The PDK used here is IHP SG13G2 with a modified .lib file: the timing, capacitance and power values were changed, while the .lef, .gds and wire RC files are unchanged. All results below are for the modified .lib, and differ from what the original PDK gives.

### config.mk
export PLATFORM = ihp-sg13g2
export DESIGN_NAME = mod_count_monitor_flat
export DESIGN_NICKNAME = d
export VERILOG_FILES = /design/src/rtl/mod_counter_pkg.sv /design/src/rtl/mod_count_monitor_if.sv /design/src/rtl/mod_step_classify.sv /design/src/rtl/mod_count_monitor.sv /design/src/flat_wrapper.sv
export SDC_FILE = /design/constraint.sdc
export NUM_CORES = 1
export LEC_CHECK = 0
export ABC_AREA = 1
export ABC_CLOCK_PERIOD_IN_PS = 1300
export BUFFER_PORTS_ARGS = -buffer_cell sg13g2_buf_2
export CAP_MARGIN = 20
export CORE_UTILIZATION = 50
export DETAILED_ROUTE_END_ITERATION = 10
export HOLD_SLACK_MARGIN = 0.06
export LIB_FILES = /design/modified/sg13g2_stdcell_typ_1p20V_25C.lib
export PLACE_DENSITY = 0.71
export SLEW_MARGIN = 20
export SYNTH_ARGS = -nofsm -noshare
export SYNTH_HDL_FRONTEND = slang
export SYNTH_HIERARCHICAL = 1
export SYNTH_SLANG_ARGS = --single-unit
### constraint.sdc
create_clock -name clk -period 1.3 [get_ports clk]
set_input_delay 0 -clock clk [delete_from_list [all_inputs] [get_ports clk]]
set_output_delay 0 -clock clk [all_outputs]
set_load 0.03 [all_outputs]
### src/rtl/mod_counter_pkg.sv
// Shared types for the modulo-counter monitor: FSM states, step classes
// and the saturating error-counter helper.
package mod_counter_pkg;

    typedef enum logic [1:0] {
        ST_IDLE,
        ST_ACQ,
        ST_LOCKED
    } mon_state_t;

    typedef enum logic [2:0] {
        CLS_RANGE,
        CLS_HOLD,
        CLS_UP,
        CLS_DOWN,
        CLS_JUMP
    } step_class_t;

    localparam int ERR_CNT_W  = 8;
    localparam int GOOD_CNT_W = 4;

    function automatic logic [ERR_CNT_W-1:0] sat_inc(input logic [ERR_CNT_W-1:0] v);
        return (&v) ? v : v + ERR_CNT_W'(1);
    endfunction

endpackage

### src/rtl/mod_count_monitor_if.sv
// Observation bus of the counter monitor: sampled counter in, status out.
interface mod_count_monitor_if #(parameter int W = 4);

    logic [W-1:0] count_in;
    logic         sample_en;
    logic         dir_out;
    logic         wrap_up;
    logic         wrap_dn;
    logic         err;
    logic         locked;
    logic [7:0]   err_cnt;

    modport master (
        output count_in, sample_en,
        input  dir_out, wrap_up, wrap_dn, err, locked, err_cnt
    );

    modport slave (
        input  count_in, sample_en,
        output dir_out, wrap_up, wrap_dn, err, locked, err_cnt
    );

endinterface

### src/rtl/mod_step_classify.sv
// Combinational classifier of one counter step prev -> count_in modulo N.
module mod_step_classify
    import mod_counter_pkg::*;
#(
    parameter int N = 10,
    parameter int W = 4
) (
    input  logic [W-1:0] prev,
    input  logic [W-1:0] count_in,
    output step_class_t  step_class
);

    // N may equal 2^W, so the range bound needs one extra bit.
    localparam logic [W:0]   N_EXT = N[W:0];
    localparam logic [W-1:0] N_MAX = W'(N - 1);

    logic [W-1:0] up_exp;
    logic [W-1:0] dn_exp;

    always_comb begin
        up_exp = (prev == N_MAX) ? '0 : prev + W'(1);
        dn_exp = (prev == '0) ? N_MAX : prev - W'(1);
        if ({1'b0, count_in} >= N_EXT)
            step_class = CLS_RANGE;
        else if (count_in == prev)
            step_class = CLS_HOLD;
        else if (count_in == up_exp)
            step_class = CLS_UP;
        else if (count_in == dn_exp)
            step_class = CLS_DOWN;
        else
            step_class = CLS_JUMP;
    end

endmodule

### src/rtl/mod_count_monitor.sv
// Watches a modulo-N counter, infers direction and wraps, locks after
// LOCK_LEN consecutive legal steps and counts illegal samples.
module mod_count_monitor
    import mod_counter_pkg::*;
#(
    parameter int N        = 10,
    parameter int W        = 4,
    parameter int LOCK_LEN = 3
) (
    input  logic                clk,
    input  logic                reset,
    mod_count_monitor_if.slave  mon
);

    localparam logic [W-1:0]          N_MAX    = W'(N - 1);
    localparam logic [GOOD_CNT_W-1:0] LOCK_CNT = GOOD_CNT_W'(LOCK_LEN);

    mon_state_t              state;
    step_class_t             cls;
    logic [W-1:0]            prev;
    logic [GOOD_CNT_W-1:0]   good_cnt;
    logic                    dir_r;
    logic                    wrap_up_r;
    logic                    wrap_dn_r;
    logic                    err_r;
    logic [ERR_CNT_W-1:0]    err_cnt_r;
    logic                    err_evt;

    mod_step_classify #(.N(N), .W(W)) u_classify (
        .prev       (prev),
        .count_in   (mon.count_in),
        .step_class (cls)
    );

    // Out-of-range is always an error; a jump only once locked.
    assign err_evt = mon.sample_en &&
                     (cls == CLS_RANGE || (state == ST_LOCKED && cls == CLS_JUMP));

    always_ff @(posedge clk or posedge reset) begin
        if (reset) begin
            state     <= ST_IDLE;
            prev      <= '0;
            good_cnt  <= '0;
            dir_r     <= 1'b1;
            wrap_up_r <= 1'b0;
            wrap_dn_r <= 1'b0;
            err_r     <= 1'b0;
            err_cnt_r <= '0;
        end else begin
            wrap_up_r <= 1'b0;
            wrap_dn_r <= 1'b0;
            err_r     <= err_evt;
            if (err_evt)
                err_cnt_r <= sat_inc(err_cnt_r);
            if (mon.sample_en) begin
                if (state != ST_IDLE) begin
                    if (cls == CLS_UP) begin
                        dir_r     <= 1'b1;
                        wrap_up_r <= (prev == N_MAX);
                    end
                    if (cls == CLS_DOWN) begin
                        dir_r     <= 1'b0;
                        wrap_dn_r <= (prev == '0);
                    end
                end
                case (state)
                    ST_IDLE: begin
                        if (cls != CLS_RANGE) begin
                            prev     <= mon.count_in;
                            good_cnt <= '0;
                            state    <= ST_ACQ;
                        end
                    end
                    ST_ACQ: begin
                        case (cls)
                            CLS_UP, CLS_DOWN, CLS_HOLD: begin
                                prev     <= mon.count_in;
                                good_cnt <= good_cnt + GOOD_CNT_W'(1);
                                if (good_cnt + GOOD_CNT_W'(1) == LOCK_CNT)
                                    state <= ST_LOCKED;
                            end
                            CLS_JUMP: begin
                                prev     <= mon.count_in;
                                good_cnt <= '0;
                            end
                            default: good_cnt <= '0;
                        endcase
                    end
                    ST_LOCKED: begin
                        case (cls)
                            CLS_UP, CLS_DOWN, CLS_HOLD: prev <= mon.count_in;
                            CLS_JUMP: begin
                                prev     <= mon.count_in;
                                good_cnt <= '0;
                                state    <= ST_ACQ;
                            end
                            default: begin
                                good_cnt <= '0;
                                state    <= ST_ACQ;
                            end
                        endcase
                    end
                    default: state <= ST_IDLE;
                endcase
            end
        end
    end

    assign mon.dir_out = dir_r;
    assign mon.wrap_up = wrap_up_r;
    assign mon.wrap_dn = wrap_dn_r;
    assign mon.err     = err_r;
    assign mon.locked  = (state == ST_LOCKED);
    assign mon.err_cnt = err_cnt_r;

endmodule

### src/flat_wrapper.sv
// flat-port wrapper written by rule: the top's interface ports become plain ports
module mod_count_monitor_flat import mod_counter_pkg::*;
#(
    parameter int N        = 10,
    parameter int W        = 4,
    parameter int LOCK_LEN = 3
)
  (clk, reset, mon_count_in, mon_sample_en, mon_dir_out, mon_wrap_up, mon_wrap_dn, mon_err, mon_locked, mon_err_cnt);
  mod_count_monitor_if #(.W(W)) mon_i ();
  input  logic clk;
  input  logic reset;
  input wire logic [$bits(mon_i.count_in)-1:0] mon_count_in;
  input wire logic [$bits(mon_i.sample_en)-1:0] mon_sample_en;
  output wire logic [$bits(mon_i.dir_out)-1:0] mon_dir_out;
  output wire logic [$bits(mon_i.wrap_up)-1:0] mon_wrap_up;
  output wire logic [$bits(mon_i.wrap_dn)-1:0] mon_wrap_dn;
  output wire logic [$bits(mon_i.err)-1:0] mon_err;
  output wire logic [$bits(mon_i.locked)-1:0] mon_locked;
  output wire logic [$bits(mon_i.err_cnt)-1:0] mon_err_cnt;
  assign mon_i.count_in = mon_count_in;
  assign mon_i.sample_en = mon_sample_en;
  assign mon_dir_out = mon_i.dir_out;
  assign mon_wrap_up = mon_i.wrap_up;
  assign mon_wrap_dn = mon_i.wrap_dn;
  assign mon_err = mon_i.err;
  assign mon_locked = mon_i.locked;
  assign mon_err_cnt = mon_i.err_cnt;
  mod_count_monitor #(.N(N), .W(W), .LOCK_LEN(LOCK_LEN)) u_core (.clk(clk), .reset(reset), .mon(mon_i));
endmodule
### ihp-sg13g2_excerpts/config.mk
# Excerpt of ihp-sg13g2/config.mk
# The design's config.mk overrides what is set with ?=.
export DONT_USE_CELLS += \
sg13g2_lgcp_1 \
sg13g2_sighold \
sg13g2_slgcp_1 \
sg13g2_dfrbp_2
export IO_PLACER_V ?= Metal2
export IO_PLACER_H ?= Metal3
export MIN_ROUTING_LAYER    ?= Metal2
export MAX_ROUTING_LAYER    ?= Metal5
### ihp-sg13g2_excerpts/tech.lef
# Excerpt of ihp-sg13g2/lef/sg13g2_tech.lef
LAYER Metal2
  TYPE ROUTING ;
  DIRECTION VERTICAL ;
  PITCH 0.48 ;
  WIDTH 0.20 ;
END Metal2
LAYER Metal3
  TYPE ROUTING ;
  DIRECTION HORIZONTAL ;
  PITCH 0.42 ;
  WIDTH 0.20 ;
END Metal3
LAYER Metal4
  TYPE ROUTING ;
  DIRECTION VERTICAL ;
  PITCH 0.48 ;
  WIDTH 0.20 ;
END Metal4
LAYER Metal5
  TYPE ROUTING ;
  DIRECTION HORIZONTAL ;
  PITCH 0.42 ;
  WIDTH 0.20 ;
END Metal5
# Excerpt of ihp-sg13g2/lef/sg13g2_stdcell.lef
SITE CoreSite
  CLASS CORE ;
  SIZE 0.48 BY 3.78 ;
END CoreSite
### ihp-sg13g2_excerpts/setRC.tcl
# Excerpt of ihp-sg13g2/setRC.tcl
# kohm/um and pF/um, for estimates until the routed wires are extracted.
set_layer_rc -layer Metal2 -resistance 2.53519E-03 -capacitance 1.69121E-04
set_layer_rc -layer Metal3 -resistance 1.54329E-03 -capacitance 1.82832E-04
set_layer_rc -layer Metal4 -resistance 6.31424E-04 -capacitance 1.66454E-04
set_layer_rc -layer Metal5 -resistance 6.84051E-04 -capacitance 8.57431E-05
set_wire_rc -signal -resistance 2.07259E-03 -capacitance 1.73072E-04
set_wire_rc -clock -resistance 2.48603E-03 -capacitance 1.44812E-04
### ihp-sg13g2_excerpts/modified/cells.lib
/* Modified .lib (not the original IHP SG13G2 values) */
/* An excerpt, not the whole library; the values are the modified ones that the flow read. It holds,
   for a selection of cell families, the type with the most total area after synthesis. Some cells
   of the worst setup path after layout are included. Some of that path's arcs have their delay
   table, with only the index points near the path's slews and loads. Where several tables fit an
   arc's edges, the slowest sets its delay; tables that set no delay on this path are left out.
   Further tables are examples, with their first few index points only. Other cells, attributes and
   tables are omitted. */
/* /design/modified/sg13g2_stdcell_typ_1p20V_25C.lib (modified) */
library (sg13g2_stdcell_typ_1p20V_25C) {
  delay_model : table_lookup;
  capacitive_load_unit (1,pf);
  leakage_power_unit : "1pW";
  time_unit : "1ns";
  voltage_unit : "1V";
  nom_voltage : 1.2;
  power_lut_template (POWER_7x7ds1) {
    variable_1 : input_transition_time;
    variable_2 : total_output_net_capacitance;
  }
  lu_table_template (TIMING_DELAY_7x7ds1) {
    variable_1 : input_net_transition;
    variable_2 : total_output_net_capacitance;
  }
  power_lut_template (passive_POWER_7x1ds1) {
    variable_1 : input_transition_time;
  }
  cell (sg13g2_a21oi_1) {
    area : 9.072;
    cell_leakage_power : 154.544;
    pin (Y) {
      direction : "output";
      function : "!((A1*A2)+B1)";
      max_capacitance : 0.3;
      timing () {
        related_pin : "B1";
        timing_sense : negative_unate;
        timing_type : combinational;
        when : "(A1 * !A2)";
        cell_rise (TIMING_DELAY_7x7ds1) {
          index_1 ("0.0186, 0.0966, 0.174");
          index_2 ("0.001, 0.0234, 0.039");
          values ( \
            "0.0296487, 0.119181, 0.179868", \
            "0.0478877, 0.14279, 0.203643", \
            "0.0590021, 0.165304, 0.226792" \
          );
        }
      }
      internal_power () {
        related_pin : "B1";
        rise_power (POWER_7x7ds1) {
          index_1 ("0.0186, 0.0966, 0.174");
          index_2 ("0.001, 0.0234");
          values ( \
            "0.00332922, 0.00399347", \
            "0.00324097, 0.00362402", \
            "0.00346959, 0.00351037" \
          );
        }
      }
    }
    pin (A1) {
      direction : "input";
      capacitance : 0.00241114;
    }
    pin (A2) {
      direction : "input";
      capacitance : 0.00243959;
    }
    pin (B1) {
      direction : "input";
      capacitance : 0.00230263;
    }
  }
  cell (sg13g2_buf_1) {
    area : 7.2576;
    pin (X) {
      direction : "output";
      function : "A";
      max_capacitance : 0.3;
      timing () {
        related_pin : "A";
        timing_sense : positive_unate;
        timing_type : combinational;
        cell_fall (TIMING_DELAY_7x7ds1) {
          index_1 ("0.0186, 0.0966, 0.174, 0.3294");
          index_2 ("0.001, 0.0234");
          values ( \
            "0.062184, 0.127311", \
            "0.100868, 0.16772", \
            "0.124397, 0.192888", \
            "0.156615, 0.229615" \
          );
        }
      }
    }
    pin (A) {
      direction : "input";
      capacitance : 0.00185598;
    }
  }
  cell (sg13g2_dfrbpq_1) {
    area : 48.9888;
    cell_leakage_power : 791.3;
    pin (Q) {
      direction : "output";
      function : "IQ";
      max_capacitance : 0.3;
    }
    pin (CLK) {
      direction : "input";
      capacitance : 0.00265889;
      internal_power () {
        rise_power (passive_POWER_7x1ds1) {
          index_1 ("0.0186, 0.0966, 0.174");
          values ( \
            "0.0164597, 0.0158841, 0.0159235" \
          );
        }
      }
    }
    pin (D) {
      direction : "input";
      capacitance : 0.00136284;
    }
    pin (RESET_B) {
      direction : "input";
      capacitance : 0.00488319;
    }
    ff (IQ,IQN) {
      clear : "RESET_B'";
      clocked_on : "CLK";
      next_state : "D";
    }
  }
  cell (sg13g2_dfrbpq_2) {
    area : 50.8032;
    pin (Q) {
      direction : "output";
      function : "IQ";
      max_capacitance : 0.6;
      timing () {
        related_pin : "CLK";
        timing_sense : non_unate;
        timing_type : rising_edge;
        cell_fall (TIMING_DELAY_7x7ds1) {
          index_1 ("0.0186, 0.0966, 0.174");
          index_2 ("0.001, 0.0468");
          values ( \
            "0.201823, 0.277294", \
            "0.247291, 0.322676", \
            "0.277922, 0.353301" \
          );
        }
      }
    }
    pin (CLK) {
      direction : "input";
      capacitance : 0.0026679;
    }
    pin (D) {
      direction : "input";
      capacitance : 0.00136635;
    }
    pin (RESET_B) {
      direction : "input";
      capacitance : 0.00492549;
    }
    ff (IQ,IQN) {
      clear : "RESET_B'";
      clocked_on : "CLK";
      next_state : "D";
    }
  }
  cell (sg13g2_inv_1) {
    area : 5.4432;
    cell_leakage_power : 73.0837;
    pin (Y) {
      direction : "output";
      function : "!(A)";
      max_capacitance : 0.3;
      timing () {
        related_pin : "A";
        timing_sense : negative_unate;
        timing_type : combinational;
        cell_rise (TIMING_DELAY_7x7ds1) {
          index_1 ("0.0186, 0.0966");
          index_2 ("0.001, 0.0234");
          values ( \
            "0.0156292, 0.0645216", \
            "0.0302734, 0.096808" \
          );
        }
      }
      internal_power () {
        related_pin : "A";
        rise_power (POWER_7x7ds1) {
          index_1 ("0.0186, 0.0966");
          index_2 ("0.001, 0.0234");
          values ( \
            "0.0027027, 0.0034755", \
            "0.0027019, 0.00304531" \
          );
        }
      }
    }
    pin (A) {
      direction : "input";
      capacitance : 0.00266673;
    }
  }
  cell (sg13g2_nand2_1) {
    area : 7.2576;
    cell_leakage_power : 119.431;
    pin (Y) {
      direction : "output";
      function : "!(A*B)";
      max_capacitance : 0.3;
    }
    pin (A) {
      direction : "input";
      capacitance : 0.00219331;
    }
    pin (B) {
      direction : "input";
      capacitance : 0.00226337;
    }
  }
  cell (sg13g2_nand2_2) {
    area : 10.8864;
    pin (Y) {
      direction : "output";
      function : "!(A*B)";
      max_capacitance : 0.6;
      timing () {
        related_pin : "B";
        timing_sense : negative_unate;
        timing_type : combinational;
        cell_fall (TIMING_DELAY_7x7ds1) {
          index_1 ("0.0186, 0.0966");
          index_2 ("0.001, 0.0468");
          values ( \
            "0.0365584, 0.145172", \
            "0.0625175, 0.185467" \
          );
        }
      }
    }
    pin (A) {
      direction : "input";
      capacitance : 0.00424963;
    }
    pin (B) {
      direction : "input";
      capacitance : 0.00434198;
    }
  }
  cell (sg13g2_nor2_1) {
    area : 7.2576;
    cell_leakage_power : 93.7036;
    pin (Y) {
      direction : "output";
      function : "!(A+B)";
      max_capacitance : 0.3;
    }
    pin (A) {
      direction : "input";
      capacitance : 0.00297987;
    }
    pin (B) {
      direction : "input";
      capacitance : 0.00286068;
    }
  }
  cell (sg13g2_nor2_2) {
    area : 10.8864;
    pin (Y) {
      direction : "output";
      function : "!(A+B)";
      max_capacitance : 0.3;
      timing () {
        related_pin : "B";
        timing_sense : negative_unate;
        timing_type : combinational;
        cell_fall (TIMING_DELAY_7x7ds1) {
          index_1 ("0.0186, 0.0966, 0.174, 0.3294");
          index_2 ("0.001, 0.0234");
          values ( \
            "0.0199547, 0.0480865", \
            "0.0390196, 0.0879203", \
            "0.0490676, 0.113993", \
            "0.0611838, 0.151858" \
          );
        }
      }
    }
    pin (A) {
      direction : "input";
      capacitance : 0.00568725;
    }
    pin (B) {
      direction : "input";
      capacitance : 0.00549223;
    }
  }
  cell (sg13g2_o21ai_1) {
    area : 9.072;
    cell_leakage_power : 148.169;
    pin (Y) {
      direction : "output";
      function : "!((A1+A2)*B1)";
      max_capacitance : 0.3;
      timing () {
        related_pin : "A1";
        timing_sense : negative_unate;
        timing_type : combinational;
        cell_fall (TIMING_DELAY_7x7ds1) {
          index_1 ("0.0966, 0.174, 0.3294");
          index_2 ("0.001, 0.0234");
          values ( \
            "0.065891, 0.158899", \
            "0.0808974, 0.185668", \
            "0.100323, 0.229094" \
          );
        }
      }
    }
    pin (A1) {
      direction : "input";
      capacitance : 0.00286582;
    }
    pin (A2) {
      direction : "input";
      capacitance : 0.00283951;
    }
    pin (B1) {
      direction : "input";
      capacitance : 0.00272819;
    }
  }
  cell (sg13g2_or2_1) {
    area : 9.072;
    cell_leakage_power : 201.066;
    pin (X) {
      direction : "output";
      function : "(A+B)";
      max_capacitance : 0.3;
      timing () {
        related_pin : "A";
        timing_sense : positive_unate;
        timing_type : combinational;
        cell_rise (TIMING_DELAY_7x7ds1) {
          index_1 ("0.0186, 0.0966, 0.174");
          index_2 ("0.001, 0.0234, 0.039");
          values ( \
            "0.0496027, 0.10766, 0.145881", \
            "0.0823068, 0.140825, 0.179092", \
            "0.103397, 0.16268, 0.200912" \
          );
        }
      }
    }
    pin (A) {
      direction : "input";
      capacitance : 0.00204906;
    }
    pin (B) {
      direction : "input";
      capacitance : 0.00190661;
    }
  }
  cell (sg13g2_xnor2_1) {
    area : 14.5152;
    cell_leakage_power : 188.924;
    pin (Y) {
      direction : "output";
      function : "!(A^B)";
      max_capacitance : 0.3;
      timing () {
        related_pin : "A";
        timing_sense : positive_unate;
        timing_type : combinational;
        when : "B";
        cell_fall (TIMING_DELAY_7x7ds1) {
          index_1 ("0.0186, 0.0966");
          index_2 ("0.001, 0.0234, 0.039");
          values ( \
            "0.0797362, 0.188104, 0.260094", \
            "0.119542, 0.228137, 0.300294" \
          );
        }
      }
    }
    pin (A) {
      direction : "input";
      capacitance : 0.00404769;
    }
    pin (B) {
      direction : "input";
      capacitance : 0.00366358;
    }
  }
}
The following results are with the modified .lib, not the original.
* Word level (Yosys, flattened, before mapping) *
Cells that the tools add are included.

operators by class
  bitwise logic cells = 1
  reductions and logical operators = 20
  mux-type cells = 26
  divide/modulo/power cells = 0
  shift operators = 0
  magnitude comparators = 1
  multipliers = 0
  add/sub/neg operators = 4
  eq/ne operators = 16

operators with widths
  kind                 count
  $mux 4               7
  $eq 4x4->1           3
  $mux 3               4
  $pmux 4 s3           1
  $add 4x1->4 const B  2
  $add 8x1->8 const B  1
  $mux 1               8
  $mux 2               4
  $ne 2x1->1 const B   4
  $pmux 4 s2           1
  $reduce_and 4->1     2
  $reduce_and 8->1     1
  $eq 3x2->1 const B   2
  $pmux 2 s3           1
  $reduce_bool 2->1    3
  $reduce_bool 3->1    2
  $reduce_and 5->1     1
  $eq 4x2->1 const B   1
  $eq 4x4->1 const B   1
  $ge 4x4->1 const B   1
  $logic_not 4->1      1
  $reduce_or 4->1      1
  $sub 4x1->4 const B  1
  $eq 3x1->1 const B   1
  13 further kinds     14

word-level totals
  memory bits (read-only) = 0
  output and inout port bits = 13
  memories = 0
  latch bits = 0
  bits of input ports = 7
  register bits after elaboration = 22
  memory bits (writable) = 0

* Depth between registers and ports, before layout *
  depth after elaboration = 12
  mapped depth = 17
  mapped depth without buffers = 17

* Modules after synthesis *
The synthesis kept the hierarchy.

by module, submodules not included
  module             instances  area each (um^2)  cells an instance
  mod_count_monitor  1          2003.1            133
  mod_step_classify  1          506.2             58

* Worst setup path before layout *
OpenSTA, ideal clock, no wires.

  path type = register -> register
  from = reg u_core.prev[0]
  to = reg u_core.good_cnt[1]
  setup time = 137 ps
  data arrival time = 1263 ps
  buffers on the path = 0
  setup slack = -100 ps
  period minus slack after synthesis = 1400 ps
  required time = 1163 ps
  stages on the path, launching flop included = 13
  path through = dfrbpq_1 > xnor2_1 > nand3_1 > a21oi_2 > a21oi_2 > nor2_1 > nor2_1 > nor2_1 > nand2_1 > inv_1 > nand4_1 > nor2b_1 > inv_1

on the way
  cells in the longest elaborated chain, start to end = 11
  elaborated cells on any way between the ends = 23
  classes of those cells = add/sub (2); eq/ne (9); mux (8); reduce/logical (4)

ends and longest elaborated chain
  element                                         line                                              source
  start: declaration                              mod_count_monitor.sv:20                           logic [W-1:0] prev;
  start signal: assignment                        mod_count_monitor.sv:69                           prev <= mon.count_in;
  start signal: assignment                        mod_count_monitor.sv:77                           prev <= mon.count_in;
  start signal: assignment                        mod_count_monitor.sv:83                           prev <= mon.count_in;
  $sub 4x1->4 or $logic_not 4->1 (tied branches)  mod_step_classify.sv:22                           dn_exp = (prev == '0) ? N_MAX : prev - W'(1);
  $mux 4                                          mod_step_classify.sv:22
  $eq 4x4->1                                      mod_step_classify.sv:29                           else if (count_in == dn_exp)
  $mux 3                                          mod_step_classify.sv:29
  $mux 3                                          mod_step_classify.sv:27                           else if (count_in == up_exp)
  $mux 3 *                                        mod_step_classify.sv:25                           else if (count_in == prev)
  $mux 3 *                                        mod_step_classify.sv:23                           if ({1'b0, count_in} >= N_EXT)
  via u_core.cls[0]                               mod_count_monitor.sv:19                           step_class_t cls;
  $eq 3x1->1 or $eq 3x2->1 (tied branches)        mod_count_monitor.sv:75, mod_count_monitor.sv:90
  $reduce_or 3->1                                 --
  $mux 4 or $ne 2x2->1 (tied branches)            --
  $pmux 4 s3 or $reduce_and 4->1 (tied branches)  --
  end signal: assignment                          mod_count_monitor.sv:78                           good_cnt <= good_cnt + GOOD_CNT_W'(1);
  end: declaration                                mod_count_monitor.sv:21                           logic [GOOD_CNT_W-1:0] good_cnt;

The timed path passes the listed nets; every way through them passes the cells marked *.
A chain may end at the register's enable or synchronous reset.

* Final worst setup path *
  from = reg u_core.prev[0]
  to = reg u_core.prev[1]

on the way
  cells in the longest elaborated chain, start to end = 11
  elaborated cells on any way between the ends = 22
  classes of those cells = add/sub (2); eq/ne (10); mux (6); reduce/logical (4)

ends and longest elaborated chain
  element                                         line
  $sub 4x1->4 or $logic_not 4->1 (tied branches)  mod_step_classify.sv:22
  $mux 4                                          mod_step_classify.sv:22
  $eq 4x4->1                                      mod_step_classify.sv:29
  $mux 3                                          mod_step_classify.sv:29
  $mux 3                                          mod_step_classify.sv:27
  $mux 3 *                                        mod_step_classify.sv:25
  $mux 3 *                                        mod_step_classify.sv:23
  via u_core.cls[1]                               mod_count_monitor.sv:19
  $eq 3x1->1, or another cell as far along        mod_count_monitor.sv:75, mod_count_monitor.sv:90
  $reduce_or 4->1 (no source line)                --
  $ne 2x1->1 (no source line)                     --
  $reduce_and 4->1 (no source line) *             --

Marks and branches as above.

* Use of the excerpt's cells after synthesis *
cells by type
  cell              count  area of all instances (um^2)
  dfrbpq_1          22     1077.8
  a21oi_1           36     326.6
  inv_1             42     228.6
  nor2_1            22     159.7
  nand2_1           21     152.4
  xnor2_1           9      130.6
  nand2_2           4      43.5
  o21ai_1           4      36.3
  nor2_2            1      10.9
  or2_1             1      9.1
  other types (12)  29     333.8
  all cells         191    2509.3

* Slew, load and delay along the final worst setup path *
With extracted wires. A load is pins plus wire; the timer also models wire resistance, so a delay can differ from the table's value at that load.

start of the path
  path type = register -> register
  launch clock arrival = 0.2279 ns

arcs
  cell      timing arc  edge in and out  wire delay to the input (ns)  slew at the input (ns)  output load (pF)  cell delay (ns)
  dfrbpq_2  CLK to Q    rise to fall     0.0000                        0.0530                  0.0269            0.2643
  xnor2_1   A to Y      fall to fall     0.0003                        0.0649                  0.0149            0.1704
  buf_1     A to X      fall to fall     0.0003                        0.1186                  0.0041            0.1168
  a21oi_1   B1 to Y     fall to rise     0.0000                        0.0306                  0.0053            0.0500
  o21ai_1   B1 to Y     rise to fall     0.0001                        0.0472                  0.0059            0.0542
  a21oi_2   B1 to Y     fall to rise     0.0001                        0.0478                  0.0121            0.0562
  nand2_2   B to Y      rise to fall     0.0001                        0.0516                  0.0057            0.0592
  a21oi_2   A1 to Y     fall to rise     0.0001                        0.0516                  0.0239            0.0820
  nor2_2    B to Y      rise to fall     0.0003                        0.0837                  0.0149            0.0641
  xnor2_1   A to Y      fall to rise     0.0001                        0.0483                  0.0080            0.1198
  o21ai_1   A1 to Y     rise to fall     0.0001                        0.1083                  0.0093            0.1032
  a21oi_2   B1 to Y     fall to rise     0.0001                        0.0704                  0.0425            0.1250
  nor2_2    B to Y      rise to fall     0.0007                        0.1332                  0.0050            0.0539
  a21oi_1   B1 to Y     fall to rise     0.0001                        0.0354                  0.0058            0.0530

at the end point
  data arrival time = 1.6022 ns
  required time = 1.3858 ns
  setup slack = -0.2164 ns

The following results are with the modified .lib, not the original.
==> results.txt <==
- Maximum capacitance violations: 0
* Ant. Diodes: 0
- Max-slew headroom: 0.890
* Number of buffers between clock root and the deepest sink: 2
- Syn Inst Count: 191
- After layout, the worst setup slack is -0.216 ns.
- The synthesized netlist contains 22 unique library cells.
- Of the total power, combinational logic draws 0.421.
* Part of the power in the clock network: 0.101
- The clock arrives with 0.00730 ns of skew.
* Count of nets left with antenna violations after detail routing: 0
- Net count of the mapped netlist: 198
- Max-slew violation count: 0
* Sequential share of the synthesized area: 0.430
* Core Box Area: approximately 4800 um2
* Dominant cell type by count on the critical path: sg13g2_a21oi_2
* CTS Root Buffer Type: sg13g2_buf_4
- The max-fanout violation count was 0.
- Before antenna repair, the detailed router went through 4 iterations.
- Portion of total power attributed to sequential cells: 0.478
- Sequential cell area in the final layout: roughly 1100 um2
- Half-perimeter wire length after placement: 3700 um
* Kind of end point of the critical path: flop
* Setup TNS: -3.43 ns
- Count of final setup violators: 22
- Dividing the detail-routed wire length by the instance count gives around 20 um.
- Routability-driven placement finished with a final weighted congestion of between 0.4 and 0.5.
- The first global-routing pass estimated just over 8000 um of wire.
- Once layout is complete, the utilization of the core stands at 0.674.
- Total congestion overflow: 0
- The routed design has ~5000 um of wire.
- Across every metal layer, demand over resource in global routing totals 0.0665.
* Initial antenna violation count: 0
- In the routed design, unresolved DRC markers number 0.
- Across the VDD grid, the largest voltage drop is roughly 12 mV.
- Clock slew at the register clock pins of the worst setup and hold paths: 0.05 ns
* Area enclosed by the die boundary: roughly 11000 um2
- Setup repair after global routing could not meet its margin everywhere.
* Design internal power: between 0.003 and 0.004 W
- In this run the mean area of a mapped cell was between 10 and 15 um2.
* Switching Share: 0.283
* CP startpoint kind: flop
- Relative to the synthesized area, the layout overhead comes to 28.9%.
* Quantity of I/O buffers inserted on ports: 19
- Path type of the worst setup path: flop to flop
* Hold Path Class: input port to asynchronous set/reset pin
- Summing over every cut layer, the via total after detailed routing is 1432.
- The flow inserted 0 tap cells.
- TritonCTS built the clock tree.
* Outcome: complete, but fails checks
- Die outline width: between 100 and 150 um
* Violations in the final reports: negative setup slack
* Slew of the pin with the lowest slew margin: about 0.28 ns
- Number of global-route vias before repair: about 1400
- Synthesis inferred 22 register bits.
- Iteration-0 DRC count of the detailed router: 71
- FMAX: 0.659 GHz
* Synth warn: 5
- Post-Syn Area: around 2500 um2
* Required time worst endpoint: around 1.4 ns
* Clock Latency Late Sink: about 0.23 ns
- In this run the worst path has a maximum fanout of 8.
- STA puts the critical path data arrival time at between 1.5 and 2 ns.
- Power comes to between 0.004 and 0.005 W.
- Io pins: 20
* Final worst path period share: 1.17
- Cell leakage power: 144 nW
* Number of failing hold endpoints at the final stage: 0
- At the end of the flow, the number of nets in the layout was around 260.
* Count of clock tree sinks: 22
* Die height: approximately 110 um
- Fraction of final layout cells sized beyond drive strength 1: 0.302
- Minimum clock period after layout: around 1.5 ns
- Pin count of the biggest net entering global routing: 9
* Critical path cell sequence: xnor2_1 > buf_1 > a21oi_1 > o21ai_1 > a21oi_2 > nand2_2 > a21oi_2 > nor2_2 > xnor2_1 > o21ai_1 > a21oi_2 > nor2_2 > a21oi_1
- The H-tree was split into 2 levels.
* Row cnt: 18
* Max stage delay on crit path: roughly 0.26 ns
* Detailed-route vias per instance: about 5.6
* Non-filler cells in the finished layout: about 260
- Effective utilization at floorplan: 0.523
- Number of placed instances with taps included: roughly 230
* Area taken by multi-input logic gates: between 1000 and 1500 um2
- Power spread over the standard cell area amounts to between 1000 and 1500 nW/um2.
* Cts bufs inserted: 5
- After filler insertion, the fill cell instance count of the layout stands at 250.
- The largest individual stage delay along the critical path comes from the cell sg13g2_dfrbpq_2.
- The analysis attributes to net switching a power of roughly 0.0012 W.
[synthesized netlist by cell type, drive strengths merged]
master / count / area [um2]
nand3: 6 / 54.4
nor3: 6 / 68.9
inv: 43 / 236
or2: 1 / 9.07
nand2b: 1 / 9.07
nor2: 23 / 171
nor2b: 3 / 30.8
nand2: 25 / 196
a21oi: 41 / 399
dfrbpq: 22 / 1080
nand4: 2 / 21.8
xnor2: 9 / 131
xor2: 1 / 14.5
o21ai: 4 / 36.3
nor4: 4 / 54.4
[flip-flops by register name, indices dropped and copies added (netlist names)]
register	cells
u_core/good_cnt	4
u_core/mon.dir_out	1
u_core/mon.err	1
u_core/mon.err_cnt	8
u_core/mon.wrap_dn	1
u_core/mon.wrap_up	1
u_core/prev	4
u_core/state	2
[stage by stage]
| step | cell area, um2 | hold slack (ns) | setup WS (ns) |
|---|---|---|---|
| after floorplan | 2520 | 0.0868 | 0.00456 |
| after global placement | 2850 | 0.169 | -0.128 |
| after detailed placement | 2850 | 0.174 | -0.203 |
| after CTS | 3150 | 0.0819 | -0.177 |
| after global routing | 3240 | 0.0837 | -0.313 |
| final | 3240 | 0.0899 | -0.216 |
[layer usage]
metal	wire length (um)	share of wire	vias to the layer above	GRT usage
Metal2	2840	0.56	623	0.190
Metal4	213	0.042	2	0
Metal5	3	0.00060	-	0
Metal1	-	-	758	-
Metal3	1970	0.39	49	0.0887
[what timing repair did]
action,CTS,global route
endpoints found under the setup margin,22,22
pin swaps,13,19
cloned,0,0
resized for setup,21,13
setup buffers,7,6
hold buffers,4,0
endpoints found under the hold margin,4,0
[final timing paths]
| path | start | end | slack (ns) | depth (start not counted) |
|---|---|---|---|---|
| max in group asynchronous | reset | u_core/mon.err_cnt[2]$_DFFE_PP0P_ | 0.89 | 3 |
| max | u_core/prev[0]$_DFFE_PP0P_ | u_core/prev[1]$_DFFE_PP0P_ | -0.22 | 13 |
| min in group clk | mon_sample_en | u_core/state[1]$_DFFE_PP0P_ | 0.12 | 7 |
| min | reset | u_core/mon.err_cnt[6]$_DFFE_PP0P_ | 0.09 | 2 |
| min reg2reg | u_core/mon.dir_out$_DFFE_PP1P_ | u_core/mon.dir_out$_DFFE_PP1P_ | 0.33 | 2 |
| max reg2reg | u_core/prev[0]$_DFFE_PP0P_ | u_core/prev[1]$_DFFE_PP0P_ | -0.22 | 13 |
[critical path: cells and delay by family, from the launching register on]
family                 cells  cell delay [ns]
AND/OR/NAND/NOR            3             0.17
AO/OA/AOI/OAI              7             0.51
buffers and inverters      1             0.12
XOR/XNOR                   2             0.29
flip-flops                 1             0.26
[power groups by stage]
stage          clock (W)  combinational [W]  sequential, W
6_report        0.000438            0.00183        0.00208
5_1_grt         0.000471            0.00200        0.00211
4_1_cts         0.000443            0.00170        0.00207
3_5_place_dp           0            0.00152        0.00208
3_3_place_gp           0            0.00146        0.00207
2_1_floorplan          0           0.000878        0.00217
[cell usage in the layout (no fill, tap or decap)]
| master | n |
|---|---|
| sg13g2_dlygate4sd3_1 | 4 |
| sg13g2_buf_1 | 32 |
| sg13g2_nand2b_1 | 1 |
| sg13g2_inv_2 | 3 |
| sg13g2_o21ai_1 | 4 |
| sg13g2_nand2_1 | 12 |
| sg13g2_a21oi_2 | 12 |
| sg13g2_xnor2_1 | 9 |
| sg13g2_buf_2 | 21 |
| sg13g2_nor4_2 | 3 |
| sg13g2_dfrbpq_2 | 4 |
| sg13g2_nor4_1 | 1 |
| sg13g2_dfrbpq_1 | 18 |
| sg13g2_nor3_1 | 2 |
| sg13g2_nand2_2 | 13 |
| sg13g2_a21oi_1 | 29 |
| sg13g2_nand3_1 | 6 |
| sg13g2_nor2_1 | 12 |
| sg13g2_buf_4 | 5 |
| sg13g2_nor2b_1 | 2 |
| sg13g2_xor2_1 | 1 |
| sg13g2_nor3_2 | 4 |
| sg13g2_nor2b_2 | 1 |
| sg13g2_inv_1 | 42 |
| sg13g2_nand4_1 | 2 |
| sg13g2_or2_1 | 1 |
| sg13g2_nor2_2 | 11 |
[logic make-up (layout without fill, tap and decap cells)]
| family | Yosys count | in the layout | synth area share |
|---|---|---|---|
| simple gates | 71 | 71 | 0.245 |
| compound gates | 45 | 45 | 0.174 |
| buf+inv | 43 | 107 | 0.0940 |
| flops | 22 | 22 | 0.430 |
| xor+xnor | 10 | 10 | 0.0578 |
[cell type report]
class / count / share of cell area
clock buffers: 6 / 0.0247
clock inverters: 2 / 0.00337
inverters: 43 / 0.0740
multi-input cells: 126 / 0.414
flip-flops and latches: 22 / 0.335
repair buffers: 56 / 0.149
Note: power is estimated with default switching activity, not from simulation.
